$ cat src/rtl/if_fetch_stage_if.sv
`default_nettype none
// ============================================================================
//  Module      : if_fetch_stage_if
//  Description : Bundle of the fetch stage's memory, decode and redirect
//                signals. The master side is the fetch stage itself.
//  Revision    : 1.0  initial release
// ============================================================================
interface if_fetch_stage_if;
    logic        imem_en;
    logic [31:0] imem_addr;
    logic [31:0] imem_rdata;
    logic        id_stall;
    logic        redirect;
    logic [31:0] redirect_pc;
    logic [31:0] PC;
    logic [31:0] if_Inst;
    logic        if_valid;

    modport master (
        output imem_en, imem_addr, PC, if_Inst, if_valid,
        input  imem_rdata, id_stall, redirect, redirect_pc
    );

    modport slave (
        input  imem_en, imem_addr, PC, if_Inst, if_valid,
        output imem_rdata, id_stall, redirect, redirect_pc
    );
endinterface
`default_nettype wire

$ cat src/rtl/if_fetch_stage.sv
`default_nettype none
// ============================================================================
//  Module      : if_fetch_stage
//  Description : Instruction fetch stage. Owns the fetch PC, issues reads to
//                a one-cycle-latency instruction memory and buffers returned
//                words in a 2-entry skid FIFO so decode may stall freely.
//  Revision    : 1.0  initial release
// ============================================================================
module if_fetch_stage #(
    parameter logic [31:0] RESET_PC = 32'h0000_0000
) (
    input  logic              Clock,
    input  logic              Resetn,
    if_fetch_stage_if.master  bus
);

    logic [31:0] r_fetch_pc;
    logic        r_inflight;
    logic [31:0] r_inflight_pc;
    logic [31:0] r_fifo_pc   [0:1];
    logic [31:0] r_fifo_inst [0:1];
    logic [1:0]  r_count;
    logic        r_head;
    logic        r_tail;

    logic        w_valid;
    logic        w_pop;
    logic        w_push;
    logic        w_issue;
    logic [2:0]  w_occupancy;

    // Handshake, credit and output decode. A pop frees a slot in the same
    // cycle, which is what lets a new read issue at the stall-release edge
    // and keeps the resume bubble-free.
    always_comb begin
        w_valid     = (r_count != 2'd0);
        w_pop       = w_valid & ~bus.id_stall & ~bus.redirect;
        w_push      = r_inflight & ~bus.redirect;
        w_occupancy = {1'b0, r_count} + {2'b00, r_inflight} - {2'b00, w_pop};
        w_issue     = Resetn & ~bus.redirect & (w_occupancy < 3'd2);

        bus.imem_en   = w_issue;
        bus.imem_addr = r_fetch_pc;
        bus.PC        = r_fifo_pc[r_head];
        bus.if_Inst   = r_fifo_inst[r_head];
        bus.if_valid  = w_valid;
    end

    // Fetch PC, in-flight tracking and FIFO state; reset beats redirect,
    // redirect beats push, pop and issue.
    always_ff @(posedge Clock) begin
        if (!Resetn) begin
            r_fetch_pc     <= RESET_PC;
            r_inflight     <= 1'b0;
            r_inflight_pc  <= 32'h0;
            r_count        <= 2'd0;
            r_head         <= 1'b0;
            r_tail         <= 1'b0;
            r_fifo_pc[0]   <= 32'h0;
            r_fifo_pc[1]   <= 32'h0;
            r_fifo_inst[0] <= 32'h0;
            r_fifo_inst[1] <= 32'h0;
        end else if (bus.redirect) begin
            r_fetch_pc <= bus.redirect_pc;
            r_inflight <= 1'b0;
            r_count    <= 2'd0;
            r_head     <= 1'b0;
            r_tail     <= 1'b0;
        end else begin
            if (w_issue) begin
                r_inflight    <= 1'b1;
                r_inflight_pc <= r_fetch_pc;
                r_fetch_pc    <= r_fetch_pc + 32'd4;
            end else begin
                r_inflight    <= 1'b0;
            end

            if (w_push) begin
                r_fifo_pc[r_tail]   <= r_inflight_pc;
                r_fifo_inst[r_tail] <= bus.imem_rdata;
                r_tail              <= ~r_tail;
            end

            if (w_pop) begin
                r_head <= ~r_head;
            end

            if (w_push && !w_pop) begin
                r_count <= r_count + 2'd1;
            end else if (w_pop && !w_push) begin
                r_count <= r_count - 2'd1;
            end
        end
    end

endmodule
`default_nettype wire
$ cat src/flat_wrapper.sv
// flat-port wrapper written by rule: the top's interface ports become plain ports
module if_fetch_stage_flat 
#(
    parameter logic [31:0] RESET_PC = 32'h0000_0000
)
  (Clock, Resetn, bus_imem_en, bus_imem_addr, bus_PC, bus_if_Inst, bus_if_valid, bus_imem_rdata, bus_id_stall, bus_redirect, bus_redirect_pc);
  if_fetch_stage_if bus_i ();
  input  logic Clock;
  input  logic Resetn;
  output wire logic [$bits(bus_i.imem_en)-1:0] bus_imem_en;
  output wire logic [$bits(bus_i.imem_addr)-1:0] bus_imem_addr;
  output wire logic [$bits(bus_i.PC)-1:0] bus_PC;
  output wire logic [$bits(bus_i.if_Inst)-1:0] bus_if_Inst;
  output wire logic [$bits(bus_i.if_valid)-1:0] bus_if_valid;
  input wire logic [$bits(bus_i.imem_rdata)-1:0] bus_imem_rdata;
  input wire logic [$bits(bus_i.id_stall)-1:0] bus_id_stall;
  input wire logic [$bits(bus_i.redirect)-1:0] bus_redirect;
  input wire logic [$bits(bus_i.redirect_pc)-1:0] bus_redirect_pc;
  assign bus_imem_en = bus_i.imem_en;
  assign bus_imem_addr = bus_i.imem_addr;
  assign bus_PC = bus_i.PC;
  assign bus_if_Inst = bus_i.if_Inst;
  assign bus_if_valid = bus_i.if_valid;
  assign bus_i.imem_rdata = bus_imem_rdata;
  assign bus_i.id_stall = bus_id_stall;
  assign bus_i.redirect = bus_redirect;
  assign bus_i.redirect_pc = bus_redirect_pc;
  if_fetch_stage #(.RESET_PC(RESET_PC)) u_core (.Clock(Clock), .Resetn(Resetn), .bus(bus_i));
endmodule
$ cat config.mk
export PLATFORM = ihp-sg13g2
export DESIGN_NAME = if_fetch_stage_flat
export DESIGN_NICKNAME = d
export VERILOG_FILES = /design/src/rtl/if_fetch_stage_if.sv /design/src/rtl/if_fetch_stage.sv /design/src/flat_wrapper.sv
export SDC_FILE = /design/constraint.sdc
export NUM_CORES = 1
export LEC_CHECK = 0
export BUFFER_PORTS_ARGS = -buffer_cell sg13g2_buf_4
export CAP_MARGIN = 10
export CORE_ASPECT_RATIO = 1.4
export CORE_UTILIZATION = 50
export CTS_CLUSTER_DIAMETER = 40
export DETAILED_ROUTE_END_ITERATION = 10
export GPL_ROUTABILITY_DRIVEN = 0
export PLACE_DENSITY_LB_ADDON = 0.2
export RECOVER_POWER = 25
export SYNTH_ARGS = -nofsm -noshare
export SYNTH_HDL_FRONTEND = slang
export SYNTH_SLANG_ARGS = --single-unit
$ cat constraint.sdc
create_clock -name Clock -period 2.3 [get_ports Clock]
set_input_delay 0.23 -clock Clock [delete_from_list [all_inputs] [get_ports Clock]]
set_output_delay 0.23 -clock Clock [all_outputs]
set_load 0.01 [all_outputs]
==> results.json, run 1 <==
{
  "status": "finished with violations",
  "violations": "fanout limit",
  "grtUsagemetal2": 0.2137,
  "htree_num_levels": 5,
  "design_area_mm2": 0.02259,
  "period_share": 0.7901,
  "syn_area_mm2": 0.01720,
  "cts.clk_slew.worst_paths_ns": 0.03,
  "setup.worst_path.end_class": "primary output",
  "hold_depth": 3,
  "grt-busiest-layer": "Metal2",
  "cap_violations": 0,
  "synth-compound-area-share": 0.1249,
  "wl_um": 32600,
  "slew_headroom": 0.8326,
  "yosys.area_share.simple": 0.1562,
  "routed_via_density": 5.383,
  "seq_area_frac_synth": 0.5641,
  "die_h_um": 254.4,
  "critical_path.startpoint": "u_core.r_inflight",
  "p_leak_nw": 828.6,
  "track_usage": 0.08946,
  "ir_drop_mv": 8.261,
  "powerDensity_mw_per_mm2": 366.6,
  "fill_cells": 1668,
  "port_buffers": 165,
  "reg2reg_slack_ns": 0.64,
  "required_ns": 2.07,
  "start_util": 0.5101,
  "synth_cell_types": 35,
  "n_antenna_cell": 0,
  "fmax_mhz": 550.3,
  "ys_seq_elements": 198,
  "yosys-mux-area-fraction": 0.06965,
  "drv_fanout": 1,
  "drc": 0,
  "clockBufferDepth": 3,
  "dieWidth_um": 191.7,
  "crit-reg2reg-launch": "u_core.bus.imem_addr[3]",
  "wl_per_cell_um": 22.80,
  "syn2layout_area_growth_pct": 31.35,
  "use_metal4": 0,
  "metal3_usage": 0.1494,
  "finalSetupViolations": 0,
  "pin_count": 166,
  "avgSynthCellArea_um2": 17.51,
  "clk_latency_ns": 0.37,
  "hpwl_um": 25650,
  "critical_path_class": "reg -> out",
  "endpoint": "bus_imem_en",
  "fin_crit_ns": 1.817,
  "row_count": 57,
  "hp-class": "in -> reg",
  "reg2regPathDepth": 6,
  "drtIter0Drc": 348,
  "cts_tree": "built",
  "die-area_mm2": 0.04879,
  "seq_area_mm2": 0.009700,
  "drive_gt1_frac": 0.1343,
  "yosys.area_share.xor_xnor": 0.01097,
  "syn_inst": 982,
  "vias": 7697,
  "tightest_slew_ns": 0.4197,
  "antenna_left": 0,
  "nWellTaps": 0,
  "min_from": "bus_imem_rdata[8]",
  "cp-start-kind": "flop",
  "core_area_mm2": 0.03372,
  "place_area_mm2": 0.02097,
  "synth_comb_area_leader": "simple AND/OR/NAND/NOR gates",
  "globalRouteOverflowTotal": 0,
  "cts_root_buf": "buf_8",
  "critPathArrivalTime_ns": 1.59,
  "reg2reg_to": "u_core.bus.imem_addr[31]",
  "multi_input_area_mm2": 0.006222,
  "cts_buffers": 49,
  "slew_viol_final": 0,
  "tns_ns": 0,
  "grt_pass1_vias": 8035,
  "firstDrtPassIters": 5,
  "grt_max_degree": 17,
  "grt_first_pass_wirelength_um": 51570,
  "final_nets": 1494,
  "rsz0062_at_grt": "no",
  "cts_resized": 0,
  "cts_sinks": 198,
  "antenna_found_initial": 0,
  "cp_max_fo": 8,
  "hold_viol": 0,
  "skew_ns": 0.007773,
  "yosys_warnings": 1
}
## timing repair
item,4_1_cts,5_1_grt
setup buffers,0,0
hold buffers,9,2
endpoints found under the hold margin,9,2
## kinds of logic (layout without fill, tap and decap cells)
kind of cell | Yosys count | count (layout)
AOI/OAI and AO/OA | 223 | 223
xor gates and xnor gates | 13 | 13
buffers and inverters | 164 | 415
DFF | 198 | 198
muxes | 66 | 66
other | 1 | 198
and+or+nand+nor | 317 | 317
## flip-flops by register name (all words and copies together) (netlist names), named ones only
| name | flops |
|---|---|
| u_core.r_count | 2 |
| u_core.r_fifo_inst | 64 |
| u_core.bus.imem_addr | 32 |
| u_core.r_fifo_pc | 64 |
| u_core.r_tail | 1 |
| u_core.r_head | 1 |
| u_core.r_inflight_pc | 32 |
| u_core.r_inflight | 1 |
## critical path, cell delays in order (launching register included)
cell and delay, ns:
dfrbpq_1 0.23, a21o_1 0.14, a22oi_1 0.11, nand2_1 0.10, inv_1 0.11, buf_1 0.19
buf_1 0.20, buf_4 0.15
## stage by stage
stage | util | setup slack, ns | hold slack (ns) | std cells | total power [mW]
floorplan | - | 1.025 | 0.2722 | 1179 | 5.035
global placement | 0.6218 | 0.7069 | 0.2810 | 1364 | 5.225
detailed placement | 0.6218 | 0.6624 | 0.2859 | 1364 | 5.230
CTS | 0.6718 | 0.5061 | 0.005040 | 1428 | 8.330
global route | 0.6699 | 0.3152 | 0.001965 | 1430 | 8.513
finish | 0.6699 | 0.4828 | 0.02534 | 1430 | 8.280
## placed cells by master (no fill, tap or decap), drive strengths merged
cell / instances
buf: 296
nand2: 208
dfrbpq: 198
tiehi: 198
o21ai: 98
inv: 84
a22oi: 66
mux2: 66
a21oi: 57
nor3: 26
dlygate4sd2: 24
nor2: 16
nand3: 15
nor4: 12
dlygate4sd3: 11
and3: 10
xnor2: 9
nand4: 8
nand2b: 7
and4: 6
xor2: 4
or2: 4
a21o: 2
or4: 1
nor2b: 1
or3: 1
and2: 1
nand3b: 1
## power by group
part | internal, mW | switching [mW]
Clock | 2.07 | 1.02
Sequential | 4.76 | 0.0539
Combinational | 0.175 | 0.203
Total | 7.00 | 1.28
## worst min path at each step
stage / to / slack (ns)
6_report: u_core.r_fifo_inst[1][8] / 0.03
5_1_grt: u_core.bus.imem_addr[0] / 0.002
4_1_cts: u_core.r_fifo_inst[1][8] / 0.005
3_5_place_dp: u_core.r_fifo_inst[1][14] / 0.29
3_3_place_gp: u_core.r_fifo_inst[1][24] / 0.28
2_1_floorplan: u_core.r_fifo_inst[1][0] / 0.27
## cell usage after synthesis
cell      instances  area [um2]
o21ai_1          98       889.1
or3_1             1       12.70
tiehi             1       7.258
nand3_1          15       136.1
a21oi_1          57       517.1
or2_1             3       27.22
a21o_1            2       25.40
buf_1            49       355.6
or2_2             1       10.89
nor2_1           15       108.9
nor4_1            4       43.55
nor3_1           26       235.9
buf_2            25       226.8
nor2_2            1       10.89
nand4_1           8       87.09
mux2_1           66        1198
nand2b_2          1       14.52
nand3b_1          1       12.70
xnor2_1           9       130.6
inv_2             1       7.258
and4_1            6       87.09
nand2_1         208        1510
and2_1            1       9.072
or4_1             1       14.52
buf_8             6       141.5
inv_1            77       419.1
and3_1           10       127.0
buf_16            1       45.36
nor4_2            8       174.2
a22oi_1          66       716.0
nor2b_1           1       9.072
nand2b_1          6       54.43
buf_4             5       72.58
xor2_1            4       58.06
dfrbpq_1        198        9700
## final cells by class
type	instances	area share
Inverter	78	0.01880
Timing Repair Buffer	282	0.1447
Multi-Input combinational cell	619	0.2754
Sequential cell	198	0.4294
Clock buffer	49	0.06659
Tie cell	198	0.06362
Clock inverter	6	0.001446
## layer usage
layer | wire length (um) | vias to the layer above
Metal3 | 15240 | 81
Metal2 | 16880 | 3441
Metal1 | - | 4173
Metal5 | 5 | -
Metal4 | 466 | 2
(Power assumes the default switching activity.)
==> run 2: changes to the inputs <==
- ABC_AREA: unset -> 1
- clock period: 2.3 -> 1.55 ns (I/O delays scaled with it)
==> results.json, run 2 <==
{
  "critical_path_class": "reg -> out",
  "die_h_um": 251.1,
  "dieWidth_um": 189.4,
  "fmax_mhz": 418.1,
  "ys_seq_elements": 198,
  "slew_viol_final": 0,
  "reg2regPathDepth": 16,
  "grt_max_degree": 17,
  "ys_top_cells_by_count": "o21ai_1 (252), nand2_1 (220), dfrbpq_1 (198)",
  "path_cells": "buf_1 -> buf_1 -> buf_1 -> buf_1 -> buf_1 -> buf_1 -> buf_1 -> buf_1 -> buf_1 -> buf_1 -> buf_1 -> buf_1 -> buf_1 -> buf_1 -> buf_1 -> buf_1 -> buf_1 -> buf_1 -> buf_1 -> buf_1 -> buf_1 -> buf_2 -> buf_8 -> buf_8",
  "firstDrtPassIters": 4,
  "synth.most_common_cell": "o21ai_1",
  "final_util": 0.7331,
  "wl_metal2_um": 19100,
  "synth_top_area_share": 0.5815,
  "cp_max_fo": 5,
  "violations": "fanout limit, setup timing",
  "crit_buf_inv": 24,
  "dp_slack_ns": -0.7557,
  "cts_tree": "built",
  "slew_headroom": 0.9089,
  "routed_via_density": 5.056,
  "fin_crit_ns": 2.392,
  "track_usage": 0.09809,
  "cts.clk_slew.worst_paths_ns": 0.03,
  "cts_sinks": 198,
  "hold_depth": 3,
  "cap_violations": 0,
  "slowest_stage": "dfrbpq_1",
  "wl_metal4_um": 764,
  "globalRouteOverflowTotal": 0,
  "ir_drop_mv": 8.897,
  "slowest_delay_ns": 0.18,
  "cpMostUsedCell": "buf_1",
  "vias": 8418,
  "setup.worst_path.end_class": "primary output",
  "syn_area_mm2": 0.01668,
  "start_util": 0.5115,
  "tightest_slew_ns": 0.2284,
  "design_area_mm2": 0.02391,
  "hold_viol": 0,
  "final_nets": 1729,
  "dr_wl_metal3_um": 15010,
  "hp-class": "in -> reg",
  "critPathArrivalTime_ns": 2.24,
  "syn2layout_area_growth_pct": 43.33,
  "die-area_mm2": 0.04755,
  "port_buffers": 165,
  "ys_dominant_reg_cell": "dfrbpq_1",
  "layout_common_cells": "o21ai_1 (252), nand2_1 (213), tiehi (198)",
  "cp-start-kind": "flop",
  "cts_root_buf": "buf_8",
  "fill_cells": 1507,
  "wl_per_cell_um": 20.96,
  "synth_area_leaders": "dfrbpq_1 (58%), o21ai_1 (14%), nand2_1 (9.6%)",
  "skew_ns": 0.004358,
  "reg_top3": "u_core.r_fifo_inst: 64 flops, u_core.r_fifo_pc: 64 flops",
  "required_ns": 1.39,
  "worst-path-stages": 24,
  "rsz0062_at_grt": "yes",
  "core_area_mm2": 0.03262,
  "hpwl_um": 25990,
  "drtIter0Drc": 392,
  "cts_buffers": 49,
  "antenna_left": 0,
  "drv_fanout": 1,
  "wl_um": 34890,
  "powerDensity_mw_per_mm2": 526.1,
  "yosys_warnings": 1,
  "grt_first_pass_wirelength_um": 54730,
  "seq_area_frac_synth": 0.5815,
  "grt_pass1_vias": 8649,
  "row_count": 56,
  "n_antenna_cell": 0,
  "p_leak_nw": 709.5,
  "final_common_cell": "o21ai_1",
  "place_area_mm2": 0.02109,
  "clk_latency_ns": 0.37,
  "pin_count": 166,
  "cpLargestDelayFamily": "buffers and inverters",
  "fin_ws_ns": -0.8417,
  "clockBufferDepth": 3,
  "avgSynthCellArea_um2": 15.45,
  "nWellTaps": 0,
  "antenna_found_initial": 0,
  "syn_inst": 1080,
  "yosysTopAreaCell": "dfrbpq_1",
  "period_share": 1.543,
  "finalSetupViolations": 24,
  "drc": 0,
  "status": "finished with violations",
  "synth_cell_types": 24,
  "htree_num_levels": 5,
  "drive_gt1_frac": 0.1417
}
==> run 2: cell types whose count changed after synthesis, sizes merged, moves of 4 or more <==
cell | previous run | this run
a22oi | 66 | 27
nor3 | 26 | 9
and3 | 10 | 1
nor4 | 12 | 0
a21oi | 57 | 53
mux2 | 66 | 0
xnor2 | 9 | 3
inv | 78 | 179
and4 | 6 | 0
o21ai | 98 | 252
or2 | 4 | 0
nand2 | 208 | 220
nand3 | 15 | 23
buf | 86 | 72
==> run 2: area by class of cell <==
cell class,instances,area [um2],area share
Clock buffer,49,1504,0.06291
Tie cell,198,1437,0.06010
Inverter,179,978.0,0.04090
Multi-Input combinational cell,630,5492,0.2297
Clock inverter,6,32.66,0.001366
Timing Repair Buffer,405,4763,0.1992
Sequential cell,198,9703,0.4058
==> run 2: metrics by stage <==
step / TNS, ns / cells / hold slack, ns / total power, mW
global placement: -4.444 / 1512 / 0.2870 / 7.902
finish: -9.402 / 1665 / 0.02195 / 12.58
CTS: -6.279 / 1636 / 0.0006265 / 12.61
floorplan: -8.259 / 1277 / 0.2544 / 7.549
global route: -15.55 / 1665 / 0.003919 / 12.94
detailed placement: -6.717 / 1512 / 0.2895 / 7.916
==> run 2: cells by family (layout without fill, tap and decap cells) <==
logic type,count (synthesis),in the layout,share of synthesized area
compound gates,336,336,0.1867
flops,198,198,0.5815
other cells,1,198,0.0004351
xor+xnor,5,5,0.004351
simple gates,289,289,0.1354
buf+inv,251,639,0.09159
==> run 2: worst register-to-register path: cells and delay by family (launching register included) <==
kind	cells	stage delay, ns
buf+inv	3	0.30
simple gates	12	1.61
compound gates	1	0.06
flops	1	0.18
==> run 2: final timing paths <==
path | start | endpoint | slack, ns
max | u_core.bus.imem_addr[3] | bus_imem_addr[3] | -0.84
min reg2reg | u_core.r_fifo_pc[1][25] | u_core.r_fifo_pc[1][25] | 0.30
max reg2reg | u_core.bus.imem_addr[4] | u_core.bus.imem_addr[31] | -0.73
min | bus_redirect_pc[3] | u_core.bus.imem_addr[3] | 0.02
==> run 2: timing repair <==
item | 4_1_cts | 5_1_grt
setup buffers | 24 | 40
gates cloned | 0 | 0
resized for setup | 17 | 33
hold buffers | 49 | 0
setup endpoints to repair | 21 | 49
pin swaps | 8 | 10
endpoints found under the hold margin | 81 | 0
==> run 2: report_power, final <==
part / switching (mW) / internal [mW]
clock: 1.53 / 3.08
combinational: 0.409 / 0.382
sequential: 0.0674 / 7.11
==> run 2: metal layers <==
layer   GRT usage  share of wire
Metal2     0.2570           0.55
Metal3     0.1480           0.43
Metal4          0          0.022
Metal5          0        0.00043
==> run 3: changes to the inputs <==
==> constraint.sdc (replaced) <==
create_clock -name Clock -period 1.55 [get_ports Clock]
set_input_delay 0.0775 -clock Clock [delete_from_list [all_inputs] [get_ports Clock]]
set_output_delay 0.0775 -clock Clock [all_outputs]
set_load 0.01 [all_outputs]
==> results.json, run 3 (synthesis results as in run 2) <==
{
  "core_area_mm2": 0.03262,
  "cpMostUsedCell": "nor3_2",
  "clockBufferDepth": 3,
  "cp_max_fo": 6,
  "grt_pass1_vias": 8645,
  "cts_tree": "built",
  "drv_fanout": 1,
  "path_cells": "nand3_1 -> nor3_2 -> nand4_1 -> buf_2 -> nor3_2 -> nand4_1 -> nor3_2 -> nand4_1 -> nor3_2 -> nand4_1 -> nor3_2 -> nand3_1 -> nand2_1 -> nand3_1 -> a21oi_1",
  "die-area_mm2": 0.04755,
  "die_h_um": 251.1,
  "cts_buffers": 49,
  "fin_cells": 1642,
  "critPathArrivalTime_ns": 2.53,
  "powerDensity_mw_per_mm2": 532.7,
  "wl_um": 34690,
  "drc": 0,
  "dp_cells": 1514,
  "row_count": 56,
  "hpwl_um": 25880,
  "status": "finished with violations",
  "vias": 8381,
  "period_share": 1.469,
  "slew_headroom": 0.8841,
  "crit_buf_inv": 1,
  "antenna_found_initial": 0,
  "ir_drop_mv": 11.72,
  "final_common_cell": "o21ai_1",
  "fin_ws_ns": -0.7266,
  "antenna_left": 0,
  "cts_sinks": 198,
  "critical_path_class": "reg -> reg",
  "grt_max_degree": 17,
  "drive_gt1_frac": 0.1218,
  "slowest_stage": "nor3_2",
  "clk_latency_ns": 0.38,
  "required_ns": 1.80,
  "grt_first_pass_wirelength_um": 54900,
  "rsz0062_at_grt": "yes",
  "slew_viol_final": 0,
  "fin_crit_ns": 2.277,
  "final_nets": 1706,
  "pin_count": 166,
  "wl_per_cell_um": 21.13,
  "cpLargestDelayFamily": "simple AND/OR/NAND/NOR gates",
  "fmax_mhz": 439.2,
  "hold_viol": 0,
  "cts_root_buf": "buf_8",
  "start_util": 0.5115,
  "finalSetupViolations": 16,
  "p_leak_nw": 731.8,
  "layout_common_cells": "o21ai_1 (252), nand2_1 (220), tiehi (198)",
  "syn2layout_area_growth_pct": 41.39,
  "routed_via_density": 5.104,
  "n_antenna_cell": 0,
  "cap_violations": 0,
  "skew_ns": 0.01456,
  "hp-class": "in -> reg",
  "tightest_slew_ns": 0.2906,
  "cts.clk_slew.worst_paths_ns": 0.03,
  "dieWidth_um": 189.4,
  "firstDrtPassIters": 5,
  "port_buffers": 165,
  "whs_ns": 0.07183,
  "htree_num_levels": 5,
  "track_usage": 0.09844,
  "drtIter0Drc": 471,
  "nWellTaps": 0,
  "reg_top3": "u_core.r_fifo_inst: 64 flops, u_core.r_fifo_pc: 64 flops",
  "violations": "fanout limit, setup timing",
  "globalRouteOverflowTotal": 0,
  "slowest_delay_ns": 0.21,
  "setup.worst_path.end_class": "flop",
  "cp-start-kind": "flop"
}
[run 3: area by class of cell]
cell class | count | area, um2
clock buffers | 49 | 1504
clock inverters | 6 | 32.66
repair buffers | 382 | 4474
inverters | 179 | 978.0
tie cells | 198 | 1437
fillers | 1497 | 9030
multi-input cells | 630 | 5458
flip-flops and latches | 198 | 9702
[run 3: path summary, 6_finish.rpt]
| kind | startpoint | cells after the start | endpoint | slack (ns) |
|---|---|---|---|---|
| min reg2reg | u_core.r_fifo_pc[1][6] | 2 | u_core.r_fifo_pc[1][6] | 0.30 |
| min | Resetn | 6 | u_core.r_tail | 0.07 |
| max reg2reg | u_core.bus.imem_addr[4] | 15 | u_core.bus.imem_addr[31] | -0.73 |
| max | u_core.bus.imem_addr[4] | 15 | u_core.bus.imem_addr[31] | -0.73 |
[run 3: worst register-to-register path, stage delays in order (launching register included)]
cell	delay (ns)
dfrbpq_1	0.18
nand3_1	0.13
nor3_2	0.12
nand4_1	0.11
buf_2	0.11
nor3_2	0.15
nand4_1	0.20
nor3_2	0.12
nand4_1	0.16
nor3_2	0.13
nand4_1	0.19
nor3_2	0.21
nand3_1	0.15
nand2_1	0.06
nand3_1	0.08
a21oi_1	0.07
[run 3: power breakdown]
| part | internal (mW) | total [mW] | switching, mW |
|---|---|---|---|
| registers | 7.11 | 7.18 | 0.0692 |
| clock network | 3.08 | 4.63 | 1.55 |
| logic | 0.357 | 0.754 | 0.397 |
| total | 10.5 | 12.6 | 2.02 |
[run 3: per-stage QoR]
step	setup slack, ns	TNS (ns)	power [mW]	cell area, um2	utilization
CTS	-0.6813	-7.634	12.62	23790	0.7293
global placement	-0.5771	-4.625	7.894	21040	0.6451
detailed placement	-0.6674	-5.677	7.907	21040	0.6451
global route	-0.9410	-11.36	12.91	23590	0.7231
finish	-0.7266	-6.801	12.56	23590	0.7231
floorplan	-0.8861	-8.259	7.549	18110	-
[run 3: layer usage]
metal | track usage | vias up | share of wire | routed length [um]
Metal3 | 0.1448 | 168 | 0.43 | 14750
Metal5 | 0 | - | 0.00026 | 9
Metal1 | - | 4562 | - | -
Metal2 | 0.2620 | 3649 | 0.55 | 18980
Metal4 | 0.0008533 | 2 | 0.027 | 946
[run 3: timing repair]
item                                   in CTS  in global routing
setup buffers                              25                  6
endpoints found under the hold margin      96                  0
setup endpoints to repair                  17                 54
resized for setup                           5                 12
pin swaps                                  11                 10
hold buffers                               64                  0
